`src/rtl/uart_apb_regs_if.sv`:
```
// APB3 bus bundle between the bus master and the UART register block.
interface uart_apb_regs_if #(
   parameter int ADDR_WIDTH = 8,
   parameter int DATA_WIDTH = 16
);
   logic [ADDR_WIDTH-1:0] PADDR;
   logic                  PSELx;
   logic                  PENABLE;
   logic                  PWRITE;
   logic [DATA_WIDTH-1:0] PWDATA;
   logic [DATA_WIDTH-1:0] PRDATA;
   logic                  PREADY;
   logic                  PSLVERR;

   modport master (
      output PADDR, PSELx, PENABLE, PWRITE, PWDATA,
      input  PRDATA, PREADY, PSLVERR
   );

   modport slave (
      input  PADDR, PSELx, PENABLE, PWRITE, PWDATA,
      output PRDATA, PREADY, PSLVERR
   );
endinterface

```
`src/rtl/uart_apb_regs.sv`:
```
// APB slave register block for the UART: DATA/CTRL/STAT/INT map, bounded
// wait states on FIFO back-pressure, PSLVERR on illegal accesses.
// Optional sticky W1C interrupt register and irq output: define UART_INT_EN.
module uart_apb_regs #(
   parameter int ADDR_WIDTH = 8,
   parameter int DATA_WIDTH = 16,
   parameter int DBITS      = 8,
   parameter int WAIT_MAX   = 15
) (
   input  logic             clk,
   input  logic             rst_n,
   uart_apb_regs_if.slave   apb,
   input  logic             full_tx_i,
   input  logic             empty_rx_i,
   input  logic [DBITS-1:0] rx_dout_fifo_i,
   input  logic             tx_busy_i,
   input  logic             rx_busy_i,
   input  logic             rx_ready_i,
   input  logic             rx_error_i,
   output logic             wr_en_o,
   output logic [DBITS-1:0] tx_din_fifo_o,
   output logic             tx_start_o,
   output logic             rd_en_o,
   output logic [1:0]       clk_freq_index_o,
   output logic [1:0]       baud_rate_index_o,
   output logic             irq_o
);

   typedef enum logic [1:0] {S_IDLE, S_WAIT, S_RESP} state_t;

   state_t                state_q, state_d;
   logic [7:0]            cnt_q, cnt_d;
   logic [5:0]            ctrl_q, ctrl_d;
   logic                  pready_q, pready_d;
   logic                  pslverr_q, pslverr_d;
   logic [DATA_WIDTH-1:0] prdata_q, prdata_d;
   logic                  wr_en_q, wr_en_d;
   logic                  rd_en_q, rd_en_d;
   logic [DBITS-1:0]      txd_q, txd_d;
   logic [2:0]            int_rd;

   // Address decode; anything outside the four word addresses is illegal
   logic sel_data, sel_ctrl, sel_stat, sel_int, legal;
   assign sel_data = (apb.PADDR == ADDR_WIDTH'(0));
   assign sel_ctrl = (apb.PADDR == ADDR_WIDTH'(4));
   assign sel_stat = (apb.PADDR == ADDR_WIDTH'(8));
   assign sel_int  = (apb.PADDR == ADDR_WIDTH'(12));
   assign legal    = sel_data | sel_ctrl | sel_stat | sel_int;

   logic       access, blocked, err_now;
   logic [5:0] stat;
   logic [8:0] cnt_inc;
   assign access  = apb.PSELx & apb.PENABLE;
   assign blocked = sel_data & (apb.PWRITE ? full_tx_i : empty_rx_i);
   assign err_now = ~legal | (sel_data & ~ctrl_q[0]) | (sel_stat & apb.PWRITE);
   assign stat    = {tx_busy_i, full_tx_i, rx_error_i, rx_busy_i, rx_ready_i, empty_rx_i};
   assign cnt_inc = {1'b0, cnt_q} + 9'd1;

`ifdef UART_INT_EN
   logic [2:0] int_q, int_d, int_clr_d, int_set;
   logic       rx_ready_prev_q, tx_busy_prev_q, irq_q;
`endif

   // Read mux for the register addressed this cycle
   logic [DATA_WIDTH-1:0] rd_val;
   always_comb begin
      rd_val = '0;
      if (sel_data)      rd_val = DATA_WIDTH'(rx_dout_fifo_i);
      else if (sel_ctrl) rd_val = DATA_WIDTH'(ctrl_q);
      else if (sel_stat) rd_val = DATA_WIDTH'(stat);
      else if (sel_int)  rd_val = DATA_WIDTH'(int_rd);
   end

   // Transfer FSM: decide, optionally wait on the FIFO, then one response cycle.
   // All response outputs are computed here and registered into the RESP cycle.
   logic complete, cerr;
   always_comb begin
      state_d   = state_q;
      cnt_d     = cnt_q;
      ctrl_d    = ctrl_q;
      pready_d  = 1'b0;
      pslverr_d = 1'b0;
      prdata_d  = '0;
      wr_en_d   = 1'b0;
      rd_en_d   = 1'b0;
      txd_d     = '0;
      complete  = 1'b0;
      cerr      = 1'b0;
`ifdef UART_INT_EN
      int_clr_d = '0;
`endif
      case (state_q)
         S_IDLE: begin
            if (access) begin
               if (err_now) begin
                  complete = 1'b1;
                  cerr     = 1'b1;
               end else if (blocked) begin
                  state_d = S_WAIT;
                  cnt_d   = '0;
               end else begin
                  complete = 1'b1;
               end
            end
         end
         S_WAIT: begin
            // master dropped the select: abandon silently
            if (!apb.PSELx) begin
               state_d = S_IDLE;
            end else if (!blocked) begin
               complete = 1'b1;
            end else if (cnt_inc == 9'(WAIT_MAX)) begin
               complete = 1'b1;
               cerr     = 1'b1;
            end else begin
               cnt_d = cnt_inc[7:0];
            end
         end
         S_RESP:  state_d = S_IDLE;
         default: state_d = S_IDLE;
      endcase

      if (complete) begin
         state_d   = S_RESP;
         pready_d  = 1'b1;
         pslverr_d = cerr;
         if (!cerr) begin
            if (apb.PWRITE) begin
               if (sel_data) begin
                  wr_en_d = 1'b1;
                  txd_d   = apb.PWDATA[DBITS-1:0];
               end
               if (sel_ctrl) ctrl_d = apb.PWDATA[5:0];
`ifdef UART_INT_EN
               if (sel_int) int_clr_d = apb.PWDATA[2:0];
`endif
            end else begin
               prdata_d = rd_val;
               if (sel_data) rd_en_d = 1'b1;
            end
         end
      end
   end

   // State, control register and registered response outputs
   always_ff @(posedge clk or negedge rst_n) begin
      if (!rst_n) begin
         state_q   <= S_IDLE;
         cnt_q     <= '0;
         ctrl_q    <= '0;
         pready_q  <= 1'b0;
         pslverr_q <= 1'b0;
         prdata_q  <= '0;
         wr_en_q   <= 1'b0;
         rd_en_q   <= 1'b0;
         txd_q     <= '0;
      end else begin
         state_q   <= state_d;
         cnt_q     <= cnt_d;
         ctrl_q    <= ctrl_d;
         pready_q  <= pready_d;
         pslverr_q <= pslverr_d;
         prdata_q  <= prdata_d;
         wr_en_q   <= wr_en_d;
         rd_en_q   <= rd_en_d;
         txd_q     <= txd_d;
      end
   end

`ifdef UART_INT_EN
   // Sticky events; a set in the same cycle as its W1C clear wins
   assign int_set = {rx_error_i, tx_busy_prev_q & ~tx_busy_i, rx_ready_i & ~rx_ready_prev_q};
   always_comb int_d = (int_q & ~int_clr_d) | int_set;

   // Interrupt status, edge-detect history and registered irq
   always_ff @(posedge clk or negedge rst_n) begin
      if (!rst_n) begin
         int_q           <= '0;
         rx_ready_prev_q <= 1'b0;
         tx_busy_prev_q  <= 1'b0;
         irq_q           <= 1'b0;
      end else begin
         int_q           <= int_d;
         rx_ready_prev_q <= rx_ready_i;
         tx_busy_prev_q  <= tx_busy_i;
         irq_q           <= ctrl_q[1] & (|int_q);
      end
   end

   assign int_rd = int_q;
   assign irq_o  = irq_q;
`else
   assign int_rd = '0;
   assign irq_o  = 1'b0;
`endif

   assign apb.PREADY        = pready_q;
   assign apb.PSLVERR       = pslverr_q;
   assign apb.PRDATA        = prdata_q;
   assign wr_en_o           = wr_en_q;
   assign tx_start_o        = wr_en_q;
   assign tx_din_fifo_o     = txd_q;
   assign rd_en_o           = rd_en_q;
   assign clk_freq_index_o  = ctrl_q[3:2];
   assign baud_rate_index_o = ctrl_q[5:4];

endmodule

```
`src/flat_wrapper.sv`:
```
// flat-port wrapper written by rule: the top's interface ports become plain ports
module uart_apb_regs_flat 
#(
   parameter int ADDR_WIDTH = 8,
   parameter int DATA_WIDTH = 16,
   parameter int DBITS      = 8,
   parameter int WAIT_MAX   = 15
)
  (clk, rst_n, full_tx_i, empty_rx_i, rx_dout_fifo_i, tx_busy_i, rx_busy_i, rx_ready_i, rx_error_i, wr_en_o, tx_din_fifo_o, tx_start_o, rd_en_o, clk_freq_index_o, baud_rate_index_o, irq_o, apb_PADDR, apb_PSELx, apb_PENABLE, apb_PWRITE, apb_PWDATA, apb_PRDATA, apb_PREADY, apb_PSLVERR);
  uart_apb_regs_if #(.ADDR_WIDTH(ADDR_WIDTH), .DATA_WIDTH(DATA_WIDTH)) apb_i ();
  input  logic clk;
  input  logic rst_n;
  input  logic full_tx_i;
  input  logic empty_rx_i;
  input  logic [DBITS-1:0] rx_dout_fifo_i;
  input  logic tx_busy_i;
  input  logic rx_busy_i;
  input  logic rx_ready_i;
  input  logic rx_error_i;
  output logic wr_en_o;
  output logic [DBITS-1:0] tx_din_fifo_o;
  output logic tx_start_o;
  output logic rd_en_o;
  output logic [1:0] clk_freq_index_o;
  output logic [1:0] baud_rate_index_o;
  output logic irq_o;
  input wire logic [$bits(apb_i.PADDR)-1:0] apb_PADDR;
  input wire logic [$bits(apb_i.PSELx)-1:0] apb_PSELx;
  input wire logic [$bits(apb_i.PENABLE)-1:0] apb_PENABLE;
  input wire logic [$bits(apb_i.PWRITE)-1:0] apb_PWRITE;
  input wire logic [$bits(apb_i.PWDATA)-1:0] apb_PWDATA;
  output wire logic [$bits(apb_i.PRDATA)-1:0] apb_PRDATA;
  output wire logic [$bits(apb_i.PREADY)-1:0] apb_PREADY;
  output wire logic [$bits(apb_i.PSLVERR)-1:0] apb_PSLVERR;
  assign apb_i.PADDR = apb_PADDR;
  assign apb_i.PSELx = apb_PSELx;
  assign apb_i.PENABLE = apb_PENABLE;
  assign apb_i.PWRITE = apb_PWRITE;
  assign apb_i.PWDATA = apb_PWDATA;
  assign apb_PRDATA = apb_i.PRDATA;
  assign apb_PREADY = apb_i.PREADY;
  assign apb_PSLVERR = apb_i.PSLVERR;
  uart_apb_regs #(.ADDR_WIDTH(ADDR_WIDTH), .DATA_WIDTH(DATA_WIDTH), .DBITS(DBITS), .WAIT_MAX(WAIT_MAX)) u_core (.clk(clk), .rst_n(rst_n), .apb(apb_i), .full_tx_i(full_tx_i), .empty_rx_i(empty_rx_i), .rx_dout_fifo_i(rx_dout_fifo_i), .tx_busy_i(tx_busy_i), .rx_busy_i(rx_busy_i), .rx_ready_i(rx_ready_i), .rx_error_i(rx_error_i), .wr_en_o(wr_en_o), .tx_din_fifo_o(tx_din_fifo_o), .tx_start_o(tx_start_o), .rd_en_o(rd_en_o), .clk_freq_index_o(clk_freq_index_o), .baud_rate_index_o(baud_rate_index_o), .irq_o(irq_o));
endmodule
```
`config.mk`:
```
export PLATFORM = ihp-sg13g2
export DESIGN_NAME = uart_apb_regs_flat
export DESIGN_NICKNAME = d
export VERILOG_FILES = /design/src/rtl/uart_apb_regs_if.sv /design/src/rtl/uart_apb_regs.sv /design/src/flat_wrapper.sv
export SDC_FILE = /design/constraint.sdc
export NUM_CORES = 1
export LEC_CHECK = 0
export BUFFER_PORTS_ARGS = -buffer_cell sg13g2_buf_4
export CAP_MARGIN = 10
export CORE_MARGIN = 30
export CORE_UTILIZATION = 55
export CTS_BUF_LIST = sg13g2_buf_8
export CTS_CLUSTER_SIZE = 4
export DETAILED_ROUTE_END_ITERATION = 10
export PLACE_DENSITY = 0.93
export SYNTH_ARGS = -nofsm -noshare
export SYNTH_HDL_FRONTEND = slang
export SYNTH_SLANG_ARGS = --single-unit
```
`constraint.sdc`:
```
create_clock -name clk -period 2.69 [get_ports clk]
set_input_delay 0.4035 -clock clk [delete_from_list [all_inputs] [get_ports clk]]
set_output_delay 0.4035 -clock clk [all_outputs]
set_load 0.1 [all_outputs]
```
# --- Word level (Yosys, flattened, before mapping) ---
# Index checks and enable logic that the tools add are counted.
word_totals:
  regBits: 44
  inputBits: 43
  out_inout_bits: 34
  word_cells: 88
op_classes:
  add_sub_neg: 1
  eq_ne: 15
  muxes: 45
  n_bitwise: 12
  reduce_logical: 6
ops:
  columns: ["operator", "n"]
  rows:
  - ["$mux W16", 5]
  - ["$mux W8", 10]
  - ["$mux W1", 20]
  - ["$eq A8 B4 Y1 const B", 2]
  - ["$pmux W8 S2", 1]
  - ["$mux W2", 5]
  - ["$add A8 B1 Y9 const B", 1]
  - ["$eq A9 B4 Y1 const B", 1]
  - ["$eq A8 B3 Y1 const B", 1]
  - ["$logic_not A8 Y1", 1]
  - ["$reduce_and A4 Y1", 2]
  - ["$reduce_and A7 Y1", 1]
  - ["$mux W6", 1]
  - ["$ne A2 B1 Y1 const B", 3]
  - ["$ne A2 B2 Y1 const B", 3]
  - ["$ne A3 B1 Y1 const B", 2]
  - ["$or A1 B1 Y1", 5]
  - ["$and A1 B1 Y1", 4]
  - ["$pmux W1 S2", 2]
  - ["$pmux W2 S2", 1]
  - ["$ne A3 B2 Y1 const B", 1]
  - ["$ne A3 B3 Y1 const B", 1]
  - ["$not A1 Y1", 3]
  - ["$eq A2 B1 Y1 const B", 1]
  - ["2 further kinds", 2]

# --- Depth between registers and ports, before layout ---
# Gate-level depths: netlist (run 1).
depth:
  depth_word: 12
  depth_mapped: 7
  ltp_nobuf: 5

# --- Worst setup path before layout (run 1) ---
# OpenSTA, ideal clock, no wires.
synth_path:
  path_kind: "in2reg"
  startpoint: "input apb_PADDR[6]"
  endpoint: "register u_core.cnt_q[0]"
  setup_ns: 0.118
  t_arrival_ns: 1.281
  t_required_ns: 2.572
  setup_slack_ns: 1.291
  path_stages: 5
  path_buffers: 0
  path_cell_list: "nor4_2 > nand4_1 > nor2_2 > nor2b_2 > mux2_1"
synth_between:
  elab_chain_len: 9
  elab_cells_between_ends: 17
  classes_between: "eq/ne: 6; bitwise: 9; reduce/logical: 2"
synth_rtl:
  columns: ["item", "line", "text"]
  rows:
  - ["start, declared", "flat_wrapper.sv:27", "input wire logic [$bits(apb_i.PADDR)-1:0] apb_PADDR;"]
  - ["$eq A8 B3 Y1 or $logic_not A8 Y1 (tied branches)", "uart_apb_regs.sv:45, uart_apb_regs.sv:44", null]
  - ["$or A1 B1 Y1 (3 in a row)", "uart_apb_regs.sv:48", "assign legal = sel_data | sel_ctrl | sel_stat | sel_int;"]
  - ["$not A1 Y1", "uart_apb_regs.sv:55", "assign err_now = ~legal | (sel_data & ~ctrl_q[0]) | (sel_stat & apb.PWRITE);"]
  - ["$or A1 B1 Y1 (2 in a row)", "uart_apb_regs.sv:55", null]
  - ["$ne A2 B2 Y1 (no source line)", null, null]
  - ["$reduce_and A7 Y1 (no source line) *", null, null]
  - ["end signal, assigned", "uart_apb_regs.sv:159", "cnt_q <= cnt_d;"]
  - ["end, declared", "uart_apb_regs.sv:32", "logic [7:0] cnt_q, cnt_d;"]
# Every way passes the cells marked *; elsewhere a longest branch is shown, timed or not.
# A chain may end at the register's enable or synchronous reset.

# --- Final worst setup path (run 1) ---
# Ends and elaborated chain as after synthesis.

==> impl_metrics.csv, run 1 <==
group,metric,value,unit
sta,relSlewSlack,83.8,%
power,leakagePower,128,nW
die,start_util,56.1,%
setup_path,crit_type,"primary input to register",
status,status,"finished, final reports clean",
hold_path,hp-class,"register to register",
route,routedLengthmetal2,4230,um
setup_path,slowest_stage,"nor4_2",
clock_tree,root_buffer,"buf_8",
logic_synthesis,synthesis.area,0.00324,mm2
sta,rsz0062_at_grt,"false",
clock_tree,cts_resized,0,
logic_synthesis,synth_xor_area_share,0,%
setup_path,endpoint_kind,"register",
finish,num-fill-cells,244,
clock_tree,clk_latency,0.17,ns
setup_path,crit_arrival,1.67,ns
die,io_pins,77,
placed_design,gp_congestion,0.537,
power,peakVddDrop,2.86,mV
global_routing,grt_pass1_vias,1524,
sta,setup-tns-final,0,ns
route,wl_metal4,78,um
route,via_count,1461,
route,wl_metal3,3100,um
sta,fin_crit,1.61,ns
logic_synthesis,ys_seq_area_share,54.5,%
finish,area_delta_synth_final,33.3,%
route,drt-initial-drc-count,101,
setup_path,path_cells,"buf_4 > nor4_2 > nand4_1 > nor2_2 > nor2b_2 > buf_1 > mux2_1",
sta,drv_fanout,0,
power,p_per_area,282,mW/mm2
die,core_region_area,0.00577,mm2
global_routing,overflow,0,
route,drc,0,
sta,finalSetupViolCount,0,
logic_synthesis,synth_compound_area_share,9.35,%
clock_tree,clock_path_buffers,2,
clock_tree,cts_tree,"built",
setup_path,cp-start-kind,"primary input",
sta,timing.fmax,619,MHz
placed_design,placed_area,0.00408,mm2
placed_design,hpwl,6100,um
placed_design,placement.io_buffers,59,
die,taps,0,
sta,period_share,60.0,%
route,firstDrtPassIters,4,
logic_synthesis,ys_types,26,
finish,drive_gt1_share,28.9,%
die,rows,20,
finish,final_nets,297,
logic_synthesis,synth_comb_area_leader,"simple AND/OR/NAND/NOR gates",
logic_synthesis,synth-simple-area-share,21.6,%
global_routing,antenna_found_initial,0,
finish,antennaDiodeCount,0,
clock_tree,clkTransAtPathRegs,0.03,ns
sta,hold_violations,0,
setup_path,critPathRequiredTime,2.74,ns
logic_synthesis,synth_cells,185,
global_routing,grt_max_degree,9,
logic_synthesis,ys_seq_elements,36,
finish,fin_util,74.7,%
sta,final_max_slew_viol_count,0,
setup_path,cp_max_fo,6,
power,p_total,1.21,mW
route,wl,7410,um
route,vias_per_cell,5.71,
clock_tree,postCtsSetupBuffers,0,
global_routing,grt_usage,5.69,%
sta,worst_pin_slew,0.407,ns
die,die_y,137,um
clock_tree,holdBufCountCts,0,
route,ant_nets,0,
finish,design_area,0.00431,mm2
logic_synthesis,post_synth.cell_area_avg,17.5,um2
logic_synthesis,muxShareOfSynthArea,8.41,%
clock_tree,clock-sinks,36,
clock_tree,htreeDepth,3,
clock_tree,cts_buffers,9,
flow_run,maxCapViolations,0,
global_routing,grt_pass1_wl,10800,um
route,wire_per_inst,28.9,um
logic_synthesis,yosys_warnings,1,
die,die_w,137,um
setup_path,critPathMaxStageDelay,0.27,ns
sta,hold_slack,0.328,ns
die,die_area,0.0187,mm2
sta,finalClockSkew,0.00301,ns
## critical path: cells and delay by family
family,cells,cell delay [ns]
AND/OR/NAND/NOR,4,0.91
buffers and inverters,2,0.23
multiplexers,1,0.13
## per-stage QoR
| step | instances | setup slack (ns) |
|---|---|---|
| 2_1_floorplan | 193 | 1.29 |
| 3_3_place_gp | 243 | 0.988 |
| 3_5_place_dp | 243 | 0.944 |
| 4_1_cts | 256 | 1.10 |
| 5_1_grt | 256 | 1.03 |
| 6_report | 256 | 1.08 |
## per-layer routing
| metal | GRT usage, % | up-vias | share of wire, % |
|---|---|---|---|
| Metal1 | - | 787 | - |
| Metal2 | 15.5 | 648 | 57 |
| Metal3 | 8.13 | 26 | 42 |
| Metal4 | 0 | 0 | 1.1 |
| Metal5 | 0 | - | 0 |
## synth_stat cells, drive strengths merged
library cell  count  area share [%]
nor3              5             1.4
nor4              3             2.0
and2             11             3.1
nand2            12             2.7
dfrbpq           36              55
nor2             22             5.0
a21o              2            0.79
or3               1            0.39
or2               3            0.84
nand3             3            0.84
o21ai            11             3.1
mux2             15             8.4
a22oi            13             4.4
nand4             5             1.7
nor2b             4             1.2
and4              3             1.4
a21oi             4             1.1
and3              1            0.39
inv              11             1.9
buf              17             4.0
tielo             1            0.22
nand2b            2            0.56
## layout make-up
type	instances	area (um2)	share of cell area, %
flip-flops and latches	36	1760	40.9
multi-input cells	120	1270	29.5
repair buffers	67	914	21.2
clock buffers	9	212	4.92
tie cells	9	65.3	1.52
inverters	11	59.9	1.39
clock inverters	4	21.8	0.505
## cells in the final DEF, fill, tap and decap left out, types with 4 or more instances in the layout
cell type  count
a21oi_1        4
a22oi_1       13
and2_1        11
buf_1          8
buf_4         59
buf_8          9
dfrbpq_1      36
inv_1         15
mux2_1        15
nand2_1       12
nand4_1        5
nor2_1        21
nor3_1         5
o21ai_1       11
tielo          9
## worst paths after layout
check                                   from                      end  slack (ns)  depth (start not counted)
max                             apb_PADDR[6]          u_core.cnt_q[0]        1.08                          7
min                          u_core.cnt_q[5]          u_core.cnt_q[5]        0.33                          2
max reg2reg                u_core.state_q[1]          u_core.cnt_q[0]        1.35                          6
min reg2reg                  u_core.cnt_q[5]          u_core.cnt_q[5]        0.33                          2
max in group asynchronous              rst_n     u_core.apb.PRDATA[5]        1.69                          3
min in group asynchronous              rst_n  u_core.tx_din_fifo_o[4]        0.44                          1
## where the power goes
| group | total, mW | switching [mW] | internal, mW |
|---|---|---|---|
| registers | 0.730 | 0.00119 | 0.728 |
| clock network | 0.391 | 0.141 | 0.249 |
| logic | 0.0940 | 0.0583 | 0.0357 |
## sequential cells by signal, summed over array words and instances (netlist names)
| register | count |
|---|---|
| u_core.cnt_q | 8 |
| u_core.state_q | 2 |
| u_core.tx_start_o | 1 |
| u_core.tx_din_fifo_o | 8 |
| u_core.apb.PRDATA | 8 |
| u_core.ctrl_q | 6 |
| u_core.apb.PSLVERR | 1 |
| u_core.rd_en_o | 1 |
| u_core.apb.PREADY | 1 |
## logic make-up after synthesis
| kind of cell | Yosys count |
|---|---|
| buffers and inverters | 28 |
| and+or+nand+nor | 75 |
| other | 1 |
| muxes | 15 |
| DFF | 36 |
| AOI/OAI and AO/OA | 30 |
Power figures use the tool's default switching activity.
==> inputs of run 2 (changes only) <==
- CORE_UTILIZATION: 55 -> 46
- PLACE_DENSITY: 0.93 -> 0.83
- clock period: 2.69 -> 1.4 ns (I/O delays scaled with it)
==> run 2 against run 1 <==
Combinational power grew 93%. Cell area grew 1.1%. Critical path depth is the same. Wire length shrank 0.68%. Global-route usage shrank 0.63 points. Register-to-register slack lost 1.2 ns. Highest routed layer is now Metal5.
==> impl_metrics.csv, run 2 (synthesized netlist as in run 1, its figures left out) <==
group,metric,value,unit
global_routing,antenna_found_initial,0,
finish,final_common_cell,"buf_4",
placed_design,hpwl,6000,um
route,wl_metal4,127,um
setup_path,worstReg2RegEnd,"u_core.cnt_q[7]",
sta,worst_pin_slew,0.292,ns
die,die_w,144,um
die,core_region_area,0.00695,mm2
route,drt-initial-drc-count,53,
sta,drv_fanout,0,
sta,timing.fmax,808,MHz
power,leakagePower,195,nW
route,wire_per_inst,28.2,um
finish,area_delta_synth_final,34.8,%
sta,rsz0062_at_grt,"false",
hold_path,hp-class,"primary input to register",
clock_tree,cts_buffers,9,
flow_run,maxCapViolations,0,
sta,period_share,88.4,%
route,routedLengthmetal2,4130,um
die,rows,22,
die,die_y,144,um
clock_tree,root_buffer,"buf_8",
global_routing,grt_pass1_wl,10900,um
setup_path,endpoint_kind,"register",
sta,setup-tns-final,0,ns
die,io_pins,77,
setup_path,cp-start-kind,"primary input",
sta,fin_crit,1.24,ns
route,vias_per_cell,5.60,
clock_tree,clock-sinks,36,
sta,finalSetupViolCount,0,
setup_path,endpoint,"u_core.cnt_q[7]",
setup_path,rr_worst_depth,6,
setup_path,critPathRequiredTime,1.45,ns
sta,finalClockSkew,0.00342,ns
setup_path,path_cells,"buf_4 > nor4_2 > nand4_1 > nor2_2 > nor2b_2 > buf_2 > o21ai_1",
clock_tree,htreeDepth,3,
status,status,"finished, final reports clean",
power,peakVddDrop,4.50,mV
die,die_area,0.0207,mm2
sta,relSlewSlack,88.3,%
setup_path,cp_max_fo,6,
placed_design,placement.io_buffers,59,
global_routing,overflow,0,
setup_path,crit_type,"primary input to register",
global_routing,grt_pass1_vias,1550,
finish,final_nets,302,
route,via_count,1461,
setup_path,ff2ff_setup_slack,0.16,ns
route,firstDrtPassIters,4,
setup_path,reg2reg_from,"u_core.cnt_q[0]",
clock_tree,postCtsSetupBuffers,0,
route,ant_nets,0,
clock_tree,cts_tree,"built",
setup_path,crit_cells,7,
setup_path,critPathBufInv,2,
setup_path,crit_arrival,1.29,ns
sta,hold_violations,0,
route,drc,0,
global_routing,grt_max_degree,9,
clock_tree,clkTransAtPathRegs,0.03,ns
clock_tree,clock_path_buffers,2,
route,wl,7360,um
finish,mostFrequentLayoutCells,"buf_4 (60), dfrbpq_1 (36), nor2_1 (21)",
route,wl_metal3,3080,um
power,p_per_area,538,mW/mm2
sta,hold_slack,0.189,ns
setup_path,slowest_stage,"nor4_2",
setup_path,cp_top_family,"simple AND/OR/NAND/NOR gates",
clock_tree,cts_resized,0,
finish,antennaDiodeCount,0,
clock_tree,clk_latency,0.17,ns
setup_path,crit_start,"apb_PADDR[6]",
setup_path,critPathMaxStageDelay,0.28,ns
global_routing,grt_usage,5.07,%
placed_design,gp_congestion,0.522,
clock_tree,holdBufCountCts,0,
sta,final_max_slew_viol_count,0,
finish,drive_gt1_share,29.9,%
die,taps,0,
die,start_util,46.6,%
-- run 2: changes by cell type in the layout (fill, tap and decap cells not counted) --
cell,change
buf_4,+1
buf_2,+3
buf_1,+1
-- run 2: cell type report --
| type | instances | area [um2] |
|---|---|---|
| clock inverters | 4 | 21.8 |
| tie cells | 9 | 65.3 |
| multi-input cells | 120 | 1270 |
| flip-flops and latches | 36 | 1760 |
| fillers | 354 | 2590 |
| clock buffers | 9 | 212 |
| inverters | 11 | 59.9 |
| repair buffers | 72 | 963 |
-- run 2: how the worst min path moves through the flow --
stage / cells past startpoint / slack (ns) / from / end
6_report: 2 / 0.19 / apb_PWDATA[2] / u_core.tx_din_fifo_o[2]
5_1_grt: 2 / 0.18 / apb_PWDATA[4] / u_core.tx_din_fifo_o[4]
4_1_cts: 2 / 0.18 / apb_PWDATA[2] / u_core.tx_din_fifo_o[2]
3_5_place_dp: 1 / 0.31 / u_core.ctrl_q[1] / u_core.ctrl_q[1]
3_3_place_gp: 1 / 0.31 / u_core.ctrl_q[1] / u_core.ctrl_q[1]
2_1_floorplan: 2 / 0.29 / u_core.cnt_q[5] / u_core.cnt_q[5]
-- run 2: worst register-to-register path, stage by stage, from the launching register on --
cell and delay [ns]:
dfrbpq_1 0.22, nand4_1 0.21, mux2_1 0.18, and4_2 0.21
nor2b_2 0.08, buf_2 0.11, o21ai_1 0.10
-- run 2: report_power, final --
group | switching, mW | total (mW) | internal (mW)
Clock | 0.283 | 0.763 | 0.480
Combinational | 0.112 | 0.181 | 0.0690
Sequential | 0.00224 | 1.40 | 1.40
-- run 2: routing by layer --
| layer | vias to the layer above | track usage [%] | part of all wire [%] |
|---|---|---|---|
| Metal2 | 630 | 13.4 | 56 |
| Metal3 | 28 | 7.53 | 42 |
| Metal5 | - | 0 | 0.26 |
| Metal1 | 799 | - | - |
| Metal4 | 4 | 0 | 1.7 |
-- run 2: through the flow --
stage / instance area [um2] / power [mW] / std cells / setup slack [ns] / utilization [%]
floorplan: 3290 / 1.52 / 193 / 0.195 / -
global placement: 4130 / 1.59 / 248 / 0.0609 / 59.4
detailed placement: 4130 / 1.59 / 248 / 0.0136 / 59.4
CTS: 4360 / 2.36 / 261 / 0.148 / 62.8
global route: 4360 / 2.40 / 261 / 0.0902 / 62.8
finish: 4360 / 2.35 / 261 / 0.162 / 62.8
